## config.mk

```make
export PLATFORM = asap7
export DESIGN_NAME = sprite_motion_engine
export DESIGN_NICKNAME = d
export VERILOG_FILES = /design/src/rtl/sprite_motion_pkg.sv /design/src/rtl/sprite_axis_step.sv /design/src/rtl/sprite_motion_engine.sv
export SDC_FILE = /design/constraint.sdc
export NUM_CORES = 1
export LEC_CHECK = 0
export BUFFER_PORTS_ARGS = -buffer_cell BUFx2_ASAP7_75t_R
export CAP_MARGIN = 10
export CORE_MARGIN = 1
export CORE_UTILIZATION = 30
export CORNER = WC
export DETAILED_ROUTE_END_ITERATION = 6
export HOLD_SLACK_MARGIN = 5.0
export SLEW_MARGIN = 20
export SYNTH_ARGS = -nofsm -noshare
export SYNTH_HDL_FRONTEND = slang
export SYNTH_HIERARCHICAL = 1
export SYNTH_MINIMUM_KEEP_SIZE = 0
export SYNTH_SLANG_ARGS = --single-unit
```

## constraint.sdc

```tcl
# times in ps, capacitances in fF
create_clock -name clk -period 2040 [get_ports clk]
set_input_delay 510 -clock clk [delete_from_list [all_inputs] [get_ports clk]]
set_output_delay 510 -clock clk [all_outputs]
set_load 5 [all_outputs]
```

## src/rtl/sprite_motion_pkg.sv

```systemverilog
// ============================================================================
// Module      : sprite_motion_pkg
// Description : Shared types and helpers for the sprite motion engine:
//               sweep FSM state encoding, per-sprite state record and the
//               playfield-limit computation.
// Ports       : none (package)
// Revision    : 1.0 - initial release
// ============================================================================
`default_nettype none

package sprite_motion_pkg;

  // Storage widths of the per-sprite record. Instances use POS_W/SPEED_W
  // bits of these fields; the record is sized for the largest legal build.
  localparam int MAX_POS_W   = 16;
  localparam int MAX_SPEED_W = 8;

  typedef enum logic [1:0] {
    ST_IDLE   = 2'd0,
    ST_UPDATE = 2'd1,
    ST_DONE   = 2'd2
  } state_t;

  typedef struct packed {
    logic [MAX_POS_W-1:0]   x;
    logic [MAX_POS_W-1:0]   y;
    logic [MAX_SPEED_W-1:0] sx;
    logic [MAX_SPEED_W-1:0] sy;
    logic                   xdir;
    logic                   ydir;
  } sprite_t;

  // Largest legal top-left coordinate along one axis.
  function automatic int calc_max(input int extent, input int box);
    return extent - box;
  endfunction

  // Power-up record: at the origin, moving towards increasing coordinates,
  // one pixel per frame on both axes.
  function automatic sprite_t reset_sprite();
    sprite_t s;
    s.x    = '0;
    s.y    = '0;
    s.sx   = MAX_SPEED_W'(1);
    s.sy   = MAX_SPEED_W'(1);
    s.xdir = 1'b0;
    s.ydir = 1'b0;
    return s;
  endfunction

endpackage

`default_nettype wire

```

## src/rtl/sprite_axis_step.sv

```systemverilog
// ============================================================================
// Module      : sprite_axis_step
// Description : Combinational single-axis motion step with edge reflection.
// Ports       : pos, speed, dir, max_pos  -> current axis state and limit
//               pos_next, dir_next, hit   -> updated state, edge-hit flag
// Revision    : 1.0 - initial release
// ============================================================================
`default_nettype none

module sprite_axis_step #(
  parameter int POS_W   = 8,
  parameter int SPEED_W = 3
) (
  input  logic [POS_W-1:0]   pos,
  input  logic [SPEED_W-1:0] speed,
  input  logic               dir,
  input  logic [POS_W-1:0]   max_pos,
  output logic [POS_W-1:0]   pos_next,
  output logic               dir_next,
  output logic               hit
);

  // One extra bit so pos+speed can never wrap before the limit compare.
  logic [POS_W:0] pos_ext;
  logic [POS_W:0] spd_ext;
  logic [POS_W:0] max_ext;
  logic [POS_W:0] sum;

  assign pos_ext = {1'b0, pos};
  assign spd_ext = (POS_W+1)'(speed);
  assign max_ext = {1'b0, max_pos};
  assign sum     = pos_ext + spd_ext;

  always_comb begin
    pos_next = pos;
    dir_next = dir;
    hit      = 1'b0;
    if (speed != '0) begin
      if (!dir) begin
        if (sum >= max_ext) begin
          pos_next = max_pos;
          dir_next = 1'b1;
          hit      = 1'b1;
        end else begin
          pos_next = sum[POS_W-1:0];
        end
      end else begin
        if (pos_ext <= spd_ext) begin
          pos_next = '0;
          dir_next = 1'b0;
          hit      = 1'b1;
        end else begin
          pos_next = pos - POS_W'(speed);
        end
      end
    end
  end

endmodule

`default_nettype wire

```

## src/rtl/sprite_motion_engine.sv

```systemverilog
// ============================================================================
// Module      : sprite_motion_engine
// Description : Per-frame motion engine for NUM_SPRITES bouncing sprites.
//               A sweep FSM advances one sprite per cycle after each
//               accepted frame tick, sharing one X and one Y step unit.
// Ports       : clk, reset               - clock, synchronous active-high reset
//               next_frame, enable       - frame tick and its qualifier
//               cfg_*                    - per-sprite configuration write
//               sprite_x/_y, *_dir       - flattened positions / directions
//               bounce, busy, frame_done, frame_overrun - status
//               collision                - only with SPRITE_MOTION_COLLISION_EN
// Options     : `define SPRITE_MOTION_COLLISION_EN adds box-overlap detection
// Revision    : 1.0 - initial release
// ============================================================================
`default_nettype none

module sprite_motion_engine
  import sprite_motion_pkg::*;
#(
  parameter int NUM_SPRITES   = 2,
  parameter int POS_W         = 8,
  parameter int SPEED_W       = 3,
  parameter int SPRITE_WIDTH  = 16,
  parameter int SPRITE_HEIGHT = 16,
  parameter int WIDTH_SMALL   = 160,
  parameter int HEIGHT_SMALL  = 120
) (
  input  logic                     clk,
  input  logic                     reset,
  input  logic                     next_frame,
  input  logic                     enable,
  input  logic                     cfg_valid,
  output logic                     cfg_ready,
  input  logic [2:0]               cfg_idx,
  input  logic [POS_W-1:0]         cfg_x,
  input  logic [POS_W-1:0]         cfg_y,
  input  logic [SPEED_W-1:0]       cfg_sx,
  input  logic [SPEED_W-1:0]       cfg_sy,
  input  logic                     cfg_xdir,
  input  logic                     cfg_ydir,
  output logic [NUM_SPRITES*POS_W-1:0] sprite_x,
  output logic [NUM_SPRITES*POS_W-1:0] sprite_y,
  output logic [NUM_SPRITES-1:0]   sprite_x_dir,
  output logic [NUM_SPRITES-1:0]   sprite_y_dir,
  output logic [NUM_SPRITES-1:0]   bounce,
  output logic                     busy,
  output logic                     frame_done,
  output logic                     frame_overrun
`ifdef SPRITE_MOTION_COLLISION_EN
  ,
  output logic [NUM_SPRITES-1:0]   collision
`endif
);

  localparam int IDX_W = (NUM_SPRITES > 1) ? $clog2(NUM_SPRITES) : 1;
  localparam logic [POS_W-1:0] XMAX = POS_W'(calc_max(WIDTH_SMALL, SPRITE_WIDTH));
  localparam logic [POS_W-1:0] YMAX = POS_W'(calc_max(HEIGHT_SMALL, SPRITE_HEIGHT));

  state_t           state;
  logic [IDX_W-1:0] idx;
  sprite_t          spr [NUM_SPRITES];

  sprite_t          cur;
  sprite_t          cfg_entry;
  logic [POS_W-1:0] x_next;
  logic [POS_W-1:0] y_next;
  logic             xdir_next;
  logic             ydir_next;
  logic             x_hit;
  logic             y_hit;

  assign cur       = spr[idx];
  assign busy      = (state != ST_IDLE);
  assign cfg_ready = (state == ST_IDLE);

  // Clamped configuration record, written as a whole on a handshake.
  always_comb begin
    cfg_entry      = reset_sprite();
    cfg_entry.x    = MAX_POS_W'((cfg_x > XMAX) ? XMAX : cfg_x);
    cfg_entry.y    = MAX_POS_W'((cfg_y > YMAX) ? YMAX : cfg_y);
    cfg_entry.sx   = MAX_SPEED_W'(cfg_sx);
    cfg_entry.sy   = MAX_SPEED_W'(cfg_sy);
    cfg_entry.xdir = cfg_xdir;
    cfg_entry.ydir = cfg_ydir;
  end

  sprite_axis_step #(.POS_W(POS_W), .SPEED_W(SPEED_W)) u_step_x (
    .pos      (POS_W'(cur.x)),
    .speed    (SPEED_W'(cur.sx)),
    .dir      (cur.xdir),
    .max_pos  (XMAX),
    .pos_next (x_next),
    .dir_next (xdir_next),
    .hit      (x_hit)
  );

  sprite_axis_step #(.POS_W(POS_W), .SPEED_W(SPEED_W)) u_step_y (
    .pos      (POS_W'(cur.y)),
    .speed    (SPEED_W'(cur.sy)),
    .dir      (cur.ydir),
    .max_pos  (YMAX),
    .pos_next (y_next),
    .dir_next (ydir_next),
    .hit      (y_hit)
  );

  always_ff @(posedge clk) begin
    if (reset) begin
      state         <= ST_IDLE;
      idx           <= '0;
      bounce        <= '0;
      frame_done    <= 1'b0;
      frame_overrun <= 1'b0;
      for (int i = 0; i < NUM_SPRITES; i++) begin
        spr[i] <= reset_sprite();
      end
    end else begin
      bounce        <= '0;
      frame_done    <= 1'b0;
      // A tick during a sweep is dropped, never queued.
      frame_overrun <= next_frame && enable && (state != ST_IDLE);
      case (state)
        ST_IDLE: begin
          // Out-of-range indices complete the handshake without a write.
          if (cfg_valid && (int'(cfg_idx) < NUM_SPRITES)) begin
            spr[cfg_idx[IDX_W-1:0]] <= cfg_entry;
          end
          if (next_frame && enable) begin
            state <= ST_UPDATE;
            idx   <= '0;
          end
        end
        ST_UPDATE: begin
          spr[idx].x    <= MAX_POS_W'(x_next);
          spr[idx].y    <= MAX_POS_W'(y_next);
          spr[idx].xdir <= xdir_next;
          spr[idx].ydir <= ydir_next;
          bounce[idx]   <= x_hit | y_hit;
          if (idx == IDX_W'(NUM_SPRITES - 1)) begin
            state      <= ST_DONE;
            frame_done <= 1'b1;
          end else begin
            idx <= idx + IDX_W'(1);
          end
        end
        ST_DONE: begin
          state <= ST_IDLE;
        end
        default: begin
          state <= ST_IDLE;
        end
      endcase
    end
  end

  for (genvar i = 0; i < NUM_SPRITES; i++) begin : g_flatten
    assign sprite_x[i*POS_W +: POS_W] = POS_W'(spr[i].x);
    assign sprite_y[i*POS_W +: POS_W] = POS_W'(spr[i].y);
    assign sprite_x_dir[i]            = spr[i].xdir;
    assign sprite_y_dir[i]            = spr[i].ydir;
  end

`ifdef SPRITE_MOTION_COLLISION_EN
  logic [NUM_SPRITES-1:0] overlap;

  // Half-open boxes overlap when each starts before the other one ends.
  always_comb begin
    overlap = '0;
    for (int i = 0; i < NUM_SPRITES; i++) begin
      for (int j = 0; j < NUM_SPRITES; j++) begin
        if ((i != j) &&
            (int'(spr[i].x) < int'(spr[j].x) + SPRITE_WIDTH) &&
            (int'(spr[j].x) < int'(spr[i].x) + SPRITE_WIDTH) &&
            (int'(spr[i].y) < int'(spr[j].y) + SPRITE_HEIGHT) &&
            (int'(spr[j].y) < int'(spr[i].y) + SPRITE_HEIGHT)) begin
          overlap[i] = 1'b1;
        end
      end
    end
  end

  // Sampled in DONE, when every sprite holds its final position.
  always_ff @(posedge clk) begin
    if (reset) begin
      collision <= '0;
    end else if (state == ST_DONE) begin
      collision <= overlap;
    end
  end
`endif

endmodule

`default_nettype wire

```

Yosys cells after proc, flatten, opt, wreduce, memory -nomap -nowiden:

Memory sizes are Yosys's and may differ from the RTL's. A register that Yosys moved wholly into a read port is not among the register bits.
Cells that the tools add are included.

* register bits after elaboration: 7
* bits in latches: 0
* memory bits (writable): 48
* bits in read-only memories: 0
* bits of input ports: 32
* output and inout bits: 42
* word-level logic and storage cells: 90
* memories: 1

Memories
* spr: depth 2, bits a word 24, read ports 3, clocked after Yosys merged registers in 1, wr ports 2, RTL line sprite_motion_engine.sv:61 `sprite_t spr [NUM_SPRITES];`

* $add $sub $neg: 5
* $mul: 0
* divide/modulo/power cells: 0
* magnitude comparators: 9
* equal/unequal tests: 3
* shift-type cells: 0
* multiplexer cells: 50
* bitwise logic cells: 3
* reduce and logical (&&, ||, !) cells: 14

Operators by type and width (count)
* 2-to-1 mux 8 bit: 10
* 2-to-1 mux 24 bit: 2
* OR reduction 24 bit: 2
* 2-to-1 mux 1 bit: 32
* adder 8 x 3 -> 9 bit: 2
* less-or-equal comparator 8 x 3 -> 1 bit: 2
* subtractor 8 x 3 -> 8 bit: 2
* >= comparator 9 x 7 -> 1 bit, second input constant: 1
* >= comparator 9 x 8 -> 1 bit, second input constant: 1
* > comparator 8 x 7 -> 1 bit, second input constant: 1
* > comparator 8 bit, second input constant: 1
* 2-to-1 mux 2 bit: 3
* nonzero test 3 bit: 2
* logical AND 1 bit: 4
* one-hot mux 2 bit (2 select lines): 1
* AND reduction 2 bit: 2
* nonzero test 2 bit: 2
* less-than comparator 3 x 2 -> 1 bit, second input constant: 1
* AND 2 bit: 1
* == test 2 x 1 -> 1 bit, second input constant: 1
* zero test 2 bit: 1
* less-than comparator 1 x 2 -> 1 bit, second input constant: 1
* != test 2 x 1 -> 1 bit, second input constant: 1
* != test 2 bit, second input constant: 1
* other kinds (7): 7

Depth between registers and ports, before layout:

Gate-level depths: netlist of the first run.

* depth after elaboration: 9
* mapped depth: 18
* depth with buffers taken out: 16

By module:

Netlist of the first run, hierarchy kept.

Modules (own cells, without submodules)
* sprite_motion_engine: times used 1, cells each 440, area each 49.864 um^2, sequential area each 16.330 um^2
* sprite_axis_step: times used 2, cells each 119, area each 13.107 um^2, sequential area each 0.000 um^2

Worst setup path before layout of the first run:

No wires, ideal clock.

* path type: reg2reg
* start point: register (tool-made name)
* end point: memory spr[1][11] (netlist bit)
* setup time: 9.2 ps
* arrival time: 872.6 ps
* required time: 2030.8 ps
* slack: 1158.2 ps
* cell stages (with the launch flop): 19
* buffers on the path: 4
* clock period less this slack: 881.8 ps
* cell sequence: DFFHQNx1 BUFx2 BUFx2 OA21x2 BUFx12f AO22x2 OA22x2 AND3x1 BUFx6f FAx1 AO21x1 OR3x1 OA211x2 AO221x1 AO22x1 OA21x2 OR4x1 OA21x2 AO21x2

RTL lines (RTL line)
* end: declaration: sprite_motion_engine.sv:61

==> impl_results.rst, run 1 <==
.. list-table::
   :header-rows: 1

   * - Metric
     - Value
   * - Result of the run
     - finished, final reports clean
   * - Number of iterations in the first detailed-routing pass
     - 4
   * - List of most frequent post-synthesis cells
     - INVx1 (93), BUFx2 (65), DFFHQNx1 (56)
   * - Leakage
     - slightly above 1000 nW
   * - Arrival time at the worst endpoint
     - 1130 ps
   * - Cell at the root of the clock tree
     - BUFx4
   * - Required time of the critical path
     - between 2000 and 2500 ps
   * - Netlist Area Pre-Place
     - 76.1 um2
   * - Clock buffer count from CTS
     - 5
   * - Maximum Capacitance Violations
     - 0
   * - Maximum buffer depth of the clock tree
     - 2
   * - TritonCTS clock tree
     - done
   * - DR vias/cell
     - about 7.2
   * - Yosys top cell area share
     - a little over a fifth
   * - Mean instance size in the synthesized netlist
     - 0.112 um2
   * - FMAX
     - a little under 1000 MHz
   * - Count of boundary I/O pins
     - 74
   * - Final HPWL from detailed placement
     - about 1400 um
   * - Skew-Pair Late Insertion Delay
     - just over 90 ps
   * - Setup slack of the worst register-to-register path
     - 999 ps
   * - Total Negative Setup Slacks
     - 0 ps
   * - DRT Wirelength
     - around 1800 um
   * - Proportion of synthesized flip-flops having asynchronous set or reset
     - 0%
   * - Area of the core
     - about 250 um2
   * - Min setup slack post-route
     - approximately 1000 ps
   * - End of the worst register-to-register path
     - spr[1][11]
   * - RSZ-0062 raised after global routing
     - no
   * - Nature of the critical path endpoint
     - register
   * - RePlAce Congestion
     - roughly 0.58
   * - Number of DRC violations after detailed-routing iteration 0
     - approximately 240
   * - Worst setup SP type
     - register
   * - Relative slew margins
     - 27.5%
   * - Clock transition at path regs
     - ~47 ps
   * - Area delta synth->final
     - 7.26%
   * - Crit path max fanout
     - 31
   * - Simple-gate area share of the yosys netlist
     - 24.2%
   * - Post-Route Skew
     - 7.35 ps
   * - Global-route wire length before repair
     - 2740 um
   * - Layout fillers
     - approximately 1200
   * - Share of the synthesized area in compound gates (AO/OA/AOI/OAI)
     - between 30% and 40%
   * - Final hold violations
     - 0
   * - Path class of the lowest-slack min-delay path
     - reg2reg
   * - Global route overflow
     - 0
   * - Antenna diode count
     - 0
   * - Setup Viol. Count Final
     - 0
   * - R2r worst-path depth
     - 15
   * - Synthesized netlist cell count
     - between 600 and 700
   * - Library cell occupying the most area in the post-synthesis netlist
     - DFFHQNx1
   * - Largest cells by area after synthesis
     - DFFHQNx1 (21%), BUFx2 (6.2%), OA21x2 (6.2%), AO21x1 (6.1%), INVx1 (5.3%)
   * - Worst slew pin tran
     - 232 ps
   * - Type of the setup path with the least slack
     - reg2reg
   * - Share of post-route cells with drive strength above 1
     - between 30% and 40%
   * - Count of input and output buffers
     - between 70 and 80
   * - Count of cells resized by post-cts repair
     - 0
   * - Post-synthesis share of cell area spent on xor and xnor gates
     - between 4 and 5%
   * - Global-route usage over all layers
     - under 10%
   * - Crit share post-route
     - 51.0%
   * - Starting Density
     - a little under a third
   * - Largest net degree at the start of global routing
     - 43
   * - Dpl ws
     - 1015 ps
   * - Area of the die
     - approximately 320 um2
   * - Post-CTS Setup Repair Bufs
     - 0
   * - Count of vias placed by the detailed router
     - just over 6000
   * - Net count reported at finish
     - 769
   * - Slew Limit Fails
     - 0
   * - Clock Sinks
     - 56
   * - Primary FF master, synth
     - DFFHQNx1
   * - Hold Path Cell Cnt
     - 2
   * - Largest family of logic cells by synthesized area
     - compound AO/OA/AOI/OAI gates
   * - Number of flip-flops and latches in the synthesized netlist
     - 56
   * - Post-detailed-route count of antenna-violating nets
     - 0
   * - Number of global-route vias before repair
     - approximately 5000
   * - Areal power density over the cells
     - about 1000 nW/um2
   * - Post-synthesis adder-cell area fraction
     - roughly 3.5%
   * - Crit path time final
     - ~1000 ps
   * - Die W
     - 17.9 um
   * - Critical Path End
     - spr[1][11]
   * - Number of placement rows
     - 58
   * - Worst supply voltage drop on vdd
     - ~340 uV
   * - H-tree depth
     - 2
   * - DIE HEIGHT
     - 17.9 um
   * - Total area of multi-input combinational cells
     - 48.3 um2
   * - WHS
     - 101 ps
   * - Sequential element share of the synthesized area
     - between 20% and 30%
   * - Synth unique cells
     - 47
   * - Cell with the most instances after synthesis
     - INVx1
   * - DRC viols
     - 0
   * - Count of hold-fix buffers inserted at cts
     - 0
   * - DR WL/cell
     - 2.18 um
   * - Count of yosys warnings during synthesis
     - 34
   * - Final standard cell utilization of the core
     - 32.8%
   * - Reg area
     - approximately 16 um2
==> layout by cell type (no fill, tap or decap), drive strengths merged, types with 4 or more instances in the layout <==
cell and n:
INV 97, BUF 91, AO21 70, DFFHQN 56, OA21 46, NOR2 39, NAND2 34, AND4 33
TIELO 29, OA211 28, AND2 23, AO221 17, OR2 15, TIEHI 15, XNOR2 14, OR3 13
OAI21 13, AND3 13, AOI21 10, AND5 10, MAJ 8, XOR2 8, FA 8, OA22 6
OR5 5, OAI22 5, OR4 5, AO22 4
==> worst max-delay path: stages, from the launching register on <==
cell	delay, ps
DFFHQNx2	149
BUFx2	134
OA21x2	102
AO22x2	65
OA22x2	44
AND3x1	60
FAx1	68
AO21x1	39
OR3x1	47
OA211x2	63
AO221x1	49
AO22x1	41
OA21x2	37
OR4x1	58
OA21x2	31
AO21x2	36
==> metrics by stage <==
stage	cells	cell area, um2	total power, W
floorplan	720	77.9	0.0000661
global placement	830	79.8	0.0000698
detailed placement	830	79.8	0.0000697
CTS	838	80.6	0.0000819
global route	846	81.6	0.0000849
finish	846	81.6	0.0000823
==> kinds of logic (layout without fill, tap and decap cells) <==
kind of cell,count (synthesis),count (layout)
AO/OA/AOI/OAI,210,210
AND/OR/NAND/NOR,194,194
buffers and inverters,178,188
flip-flops,56,56
XOR/XNOR,22,22
adder cells (fa/ha/maj),16,16
other,2,44
==> layer usage <==
layer	global-route usage (%)	wire length, um	vias up
M1	-	-	2356
M2	16.4	762	3302
M3	12.7	870	352
M4	1.91	159	50
M5	1.59	48	0
M6	0	0	0
M7	0	0	-
==> sequential cells by signal, indices dropped and copies added (netlist names), named ones only <==
name and cells:
spr 48, bounce 2, state 2, frame_done 1, frame_overrun 1, idx 1
==> worst min-delay path by stage <==
stage / start / to / slack, ps
2_1_floorplan: spr[1][2] / spr[1][2] / 98
3_3_place_gp: spr[1][2] / spr[1][2] / 100
3_5_place_dp: spr[1][5] / spr[1][5] / 101
4_1_cts: spr[1][5] / spr[1][5] / 101
5_1_grt: spr[1][2] / spr[1][2] / 105
6_report: spr[1][2] / spr[1][2] / 101
==> power by group <==
group / switching, W / total, W / internal [W]
Combinational: 0.0000206 / 0.0000406 / 0.0000191
Clock: 0.00000848 / 0.0000131 / 0.00000463
Sequential: 0.00000132 / 0.0000286 / 0.0000271
==> layout make-up <==
class / instances / share of cell area, %
Clock inverter: 2 / 0.214
Tap cell: 116 / 4.15
Inverter: 95 / 5.16
Sequential cell: 56 / 20.0
Clock buffer: 6 / 0.768
Tie cell: 44 / 2.36
Multi-Input combinational cell: 442 / 59.2
Timing Repair Buffer: 85 / 8.09
Note: power is estimated with default switching activity, not from simulation.
==> inputs of run 2 (changes only) <==
==> constraint.sdc (replaced) <==
# times in ps, capacitances in fF
create_clock -name clk -period 1030 [get_ports clk]
set_input_delay 257.5 -clock clk [delete_from_list [all_inputs] [get_ports clk]]
set_output_delay 257.5 -clock clk [all_outputs]
set_load 5 [all_outputs]
==> impl_results.rst, run 2 (same netlist as run 1, synthesis figures left out) <==
.. list-table::
   :header-rows: 1

   * - Metric
     - Value
   * - Maximum Capacitance Violations
     - 0 (unchanged)
   * - Share of post-route cells with drive strength above 1
     - 37.0% (-0.086 points)
   * - Count of cells resized by post-cts repair
     - 0 (unchanged)
   * - Reg area
     - 16.3 um2 (unchanged)
   * - Cell Area, Placed
     - 80.2 um2 (+0.55%)
   * - Global route overflow
     - 0 (unchanged)
   * - Global-route usage over all layers
     - 6.83% (+0.14 points)
   * - Count of vias placed by the detailed router
     - 6005 (-0.91%)
   * - Maximum buffer depth of the clock tree
     - 2 (unchanged)
   * - DR vias/cell
     - 7.11 (-0.79%)
   * - Type of the setup path with the least slack
     - reg2reg
   * - Count of input and output buffers
     - 73 (unchanged)
   * - Nature of the critical path endpoint
     - register
   * - Total area of multi-input combinational cells
     - 48.3 um2 (unchanged)
   * - RSZ-0062 raised after global routing
     - no
   * - Worst supply voltage drop on vdd
     - 593 uV (+73%)
   * - Cell area after layout
     - 81.5 um2 (-0.18%)
   * - Power share of the combinational group
     - 48.3% (-1.0 points)
   * - Design internal power
     - 0.000103 W (+100%)
   * - Worst Hold Launch
     - spr[1][2]
   * - Slew Limit Fails
     - 0 (unchanged)
   * - Clock Sinks
     - 56 (unchanged)
   * - TritonCTS clock tree
     - done
   * - Die W
     - 17.9 um (unchanged)
   * - Number of flip-flops under the largest register name
     - 48 (unchanged)
   * - Number of DRC violations after detailed-routing iteration 0
     - 180 (-24%)
   * - Switching part of the total power
     - 36.7% (-0.22 points)
   * - Global-route wire length before repair
     - 2820 um (+2.7%)
   * - DRT Wirelength
     - 1860 um (+0.76%)
   * - Worst hold path endpoint
     - spr[1][2]
   * - Register name with the most flops
     - spr
   * - Registers with the most flip-flops
     - spr x48, bounce x2, state x2
   * - DR WL/cell
     - 2.20 um (+0.88%)
   * - Clock share of power
     - 17.3% (+1.4 points)
   * - Hold Path Cell Cnt
     - 2 (unchanged)
   * - Antenna diode count
     - 0 (unchanged)
   * - Required time of the critical path
     - 1099 ps (-1030 ps)
   * - Number of placement rows
     - 58 (unchanged)
   * - Setup Viol. Count Final
     - 0 (unchanged)
   * - Clock transition at path regs
     - 51 ps (+4 ps)
   * - Leakage
     - 1020 nW (-0.86%)
   * - Reg power frac
     - 34.3% (-0.4 points)
   * - Area of the core
     - 249 um2 (unchanged)
   * - Area delta synth->final
     - 7.07%
   * - Final HPWL from detailed placement
     - 1390 um (-1.3%)
   * - Net count reported at finish
     - 768 (-0.13%)
   * - Final hold violations
     - 0 (unchanged)
   * - Post-Route Skew
     - 8.41 ps (+1.06 ps)
   * - Result of the run
     - finished, final reports clean
   * - Number of iterations in the first detailed-routing pass
     - 5 (+1)
   * - H-tree depth
     - 2 (unchanged)
   * - Count of hold-fix buffers inserted at cts
     - 0 (unchanged)
   * - DRC viols
     - 0 (unchanged)
   * - Path class of the lowest-slack min-delay path
     - reg2reg
   * - Clock buffer count from CTS
     - 5 (unchanged)
   * - End of the worst register-to-register path
     - spr[0][20]
   * - Post-CTS Setup Repair Bufs
     - 0 (unchanged)
   * - Count of boundary I/O pins
     - 74 (unchanged)
   * - Layout fillers
     - 1216 (-0.33%)
   * - Number of global-route vias before repair
     - 5447 (+5.9%)
   * - R2r worst-path depth
     - 16 (+1)
   * - Largest net degree at the start of global routing
     - 44 (+2.3%)
   * - Post-detailed-route count of antenna-violating nets
     - 0 (unchanged)
   * - Switch Pwr
     - 0.0000602 W (+98%)
   * - Leading cell type in the layout, fill and taps excluded
     - INVx1
   * - Relative slew margins
     - 26.9% (-0.58 points)
   * - Total Negative Setup Slacks
     - 0 ps (unchanged)
   * - Crit path time final
     - 935 ps (-106 ps)
   * - Areal power density over the cells
     - 2010 nW/um2 (+100%)
   * - Worst setup SP type
     - register
   * - Arrival time at the worst endpoint
     - 1004 ps (-126 ps)
   * - DIE HEIGHT
     - 17.9 um (unchanged)
   * - Skew-Pair Late Insertion Delay
     - 91 ps (about the same)
   * - Crit share post-route
     - 90.7% (+40 points)
   * - Starting Density
     - 30.6% (unchanged)
   * - Worst slew pin tran
     - 234 ps (+1.85 ps)
   * - FMAX
     - 1070 MHz (+11%)
   * - Most used cells in the layout excluding fill and tap cells
     - INVx1 (92), BUFx2 (82), DFFHQNx1 (55), AO21x1 (53), OA21x2 (46)
   * - Crit path max fanout
     - 24 (-23%)
   * - RePlAce Congestion
     - 0.580 (+0.47%)
   * - Setup slack of the worst register-to-register path
     - 95 ps (-904 ps)
   * - Area of the die
     - 321 um2 (unchanged)
   * - Cell at the root of the clock tree
     - BUFx4
[run 2: changes by cell type in the layout (fill, tap and decap cells not counted)]
cell,previous run,this run
BUFx10,0,2
BUFx4f,7,0
BUFx2,77,82
INVx5,1,0
[run 2: how the worst max path moves through the flow]
stage | slack [ps] | cells after the start | end
4_1_cts | 102 | 16 | spr[0][20]
3_3_place_gp | 118 | 16 | spr[0][20]
2_1_floorplan | 148 | 18 | spr[1][11]
3_5_place_dp | 112 | 16 | spr[0][20]
6_report | 95 | 16 | spr[0][20]
5_1_grt | 69 | 16 | spr[0][20]
[run 2: critical path, stage by stage (launching register included)]
cell and delay [ps]:
DFFHQNx2 134, BUFx6f 58, NAND2x1 25, OA21x2 70, AO22x2 66, OA22x2 43
AND3x1 59, FAx1 69, AO21x1 39, OR3x1 47, OR2x2 43, AOI21x1 51
AO221x1 58, OA21x2 32, AND4x1 45, AO21x1 30, AO21x2 34
[run 2: routing by layer]
metal	track usage, %	up-vias	routed length, um
M7	0	-	0
M2	16.2	3239	774
M3	13.6	367	871
M4	2.13	45	166
M5	1.16	0	41
M6	0	0	0
M1	-	2354	-
[run 2: power by group through the flow]
stage | Combinational [W] | Sequential (W) | Clock, W
finish | 0.0000793 | 0.0000563 | 0.0000284
global route | 0.0000829 | 0.0000565 | 0.0000301
CTS | 0.0000785 | 0.0000563 | 0.0000286
detailed placement | 0.0000783 | 0.0000585 | 0
global placement | 0.0000782 | 0.0000586 | 0
floorplan | 0.0000723 | 0.0000576 | 0
[run 2: per-stage QoR]
step / instances / hold slack (ps) / total power (W) / util [%] / setup slack [ps]
floorplan: 720 / 97.7 / 0.000130 / - / 148
global placement: 835 / 101 / 0.000137 / 32.3 / 118
detailed placement: 835 / 101 / 0.000137 / 32.3 / 112
CTS: 843 / 101 / 0.000163 / 32.6 / 102
global route: 845 / 106 / 0.000170 / 32.8 / 69.0
finish: 845 / 100 / 0.000164 / 32.8 / 95.4
[run 2: area by class of cell]
class                           count  area share (%)
Tie cell                           44            2.36
Inverter                           95            5.17
Tap cell                          116            4.15
Clock buffer                        7           0.967
Clock inverter                      1          0.0895
Sequential cell                    56            20.1
Timing Repair Buffer               84            7.86
Multi-Input combinational cell    442            59.3
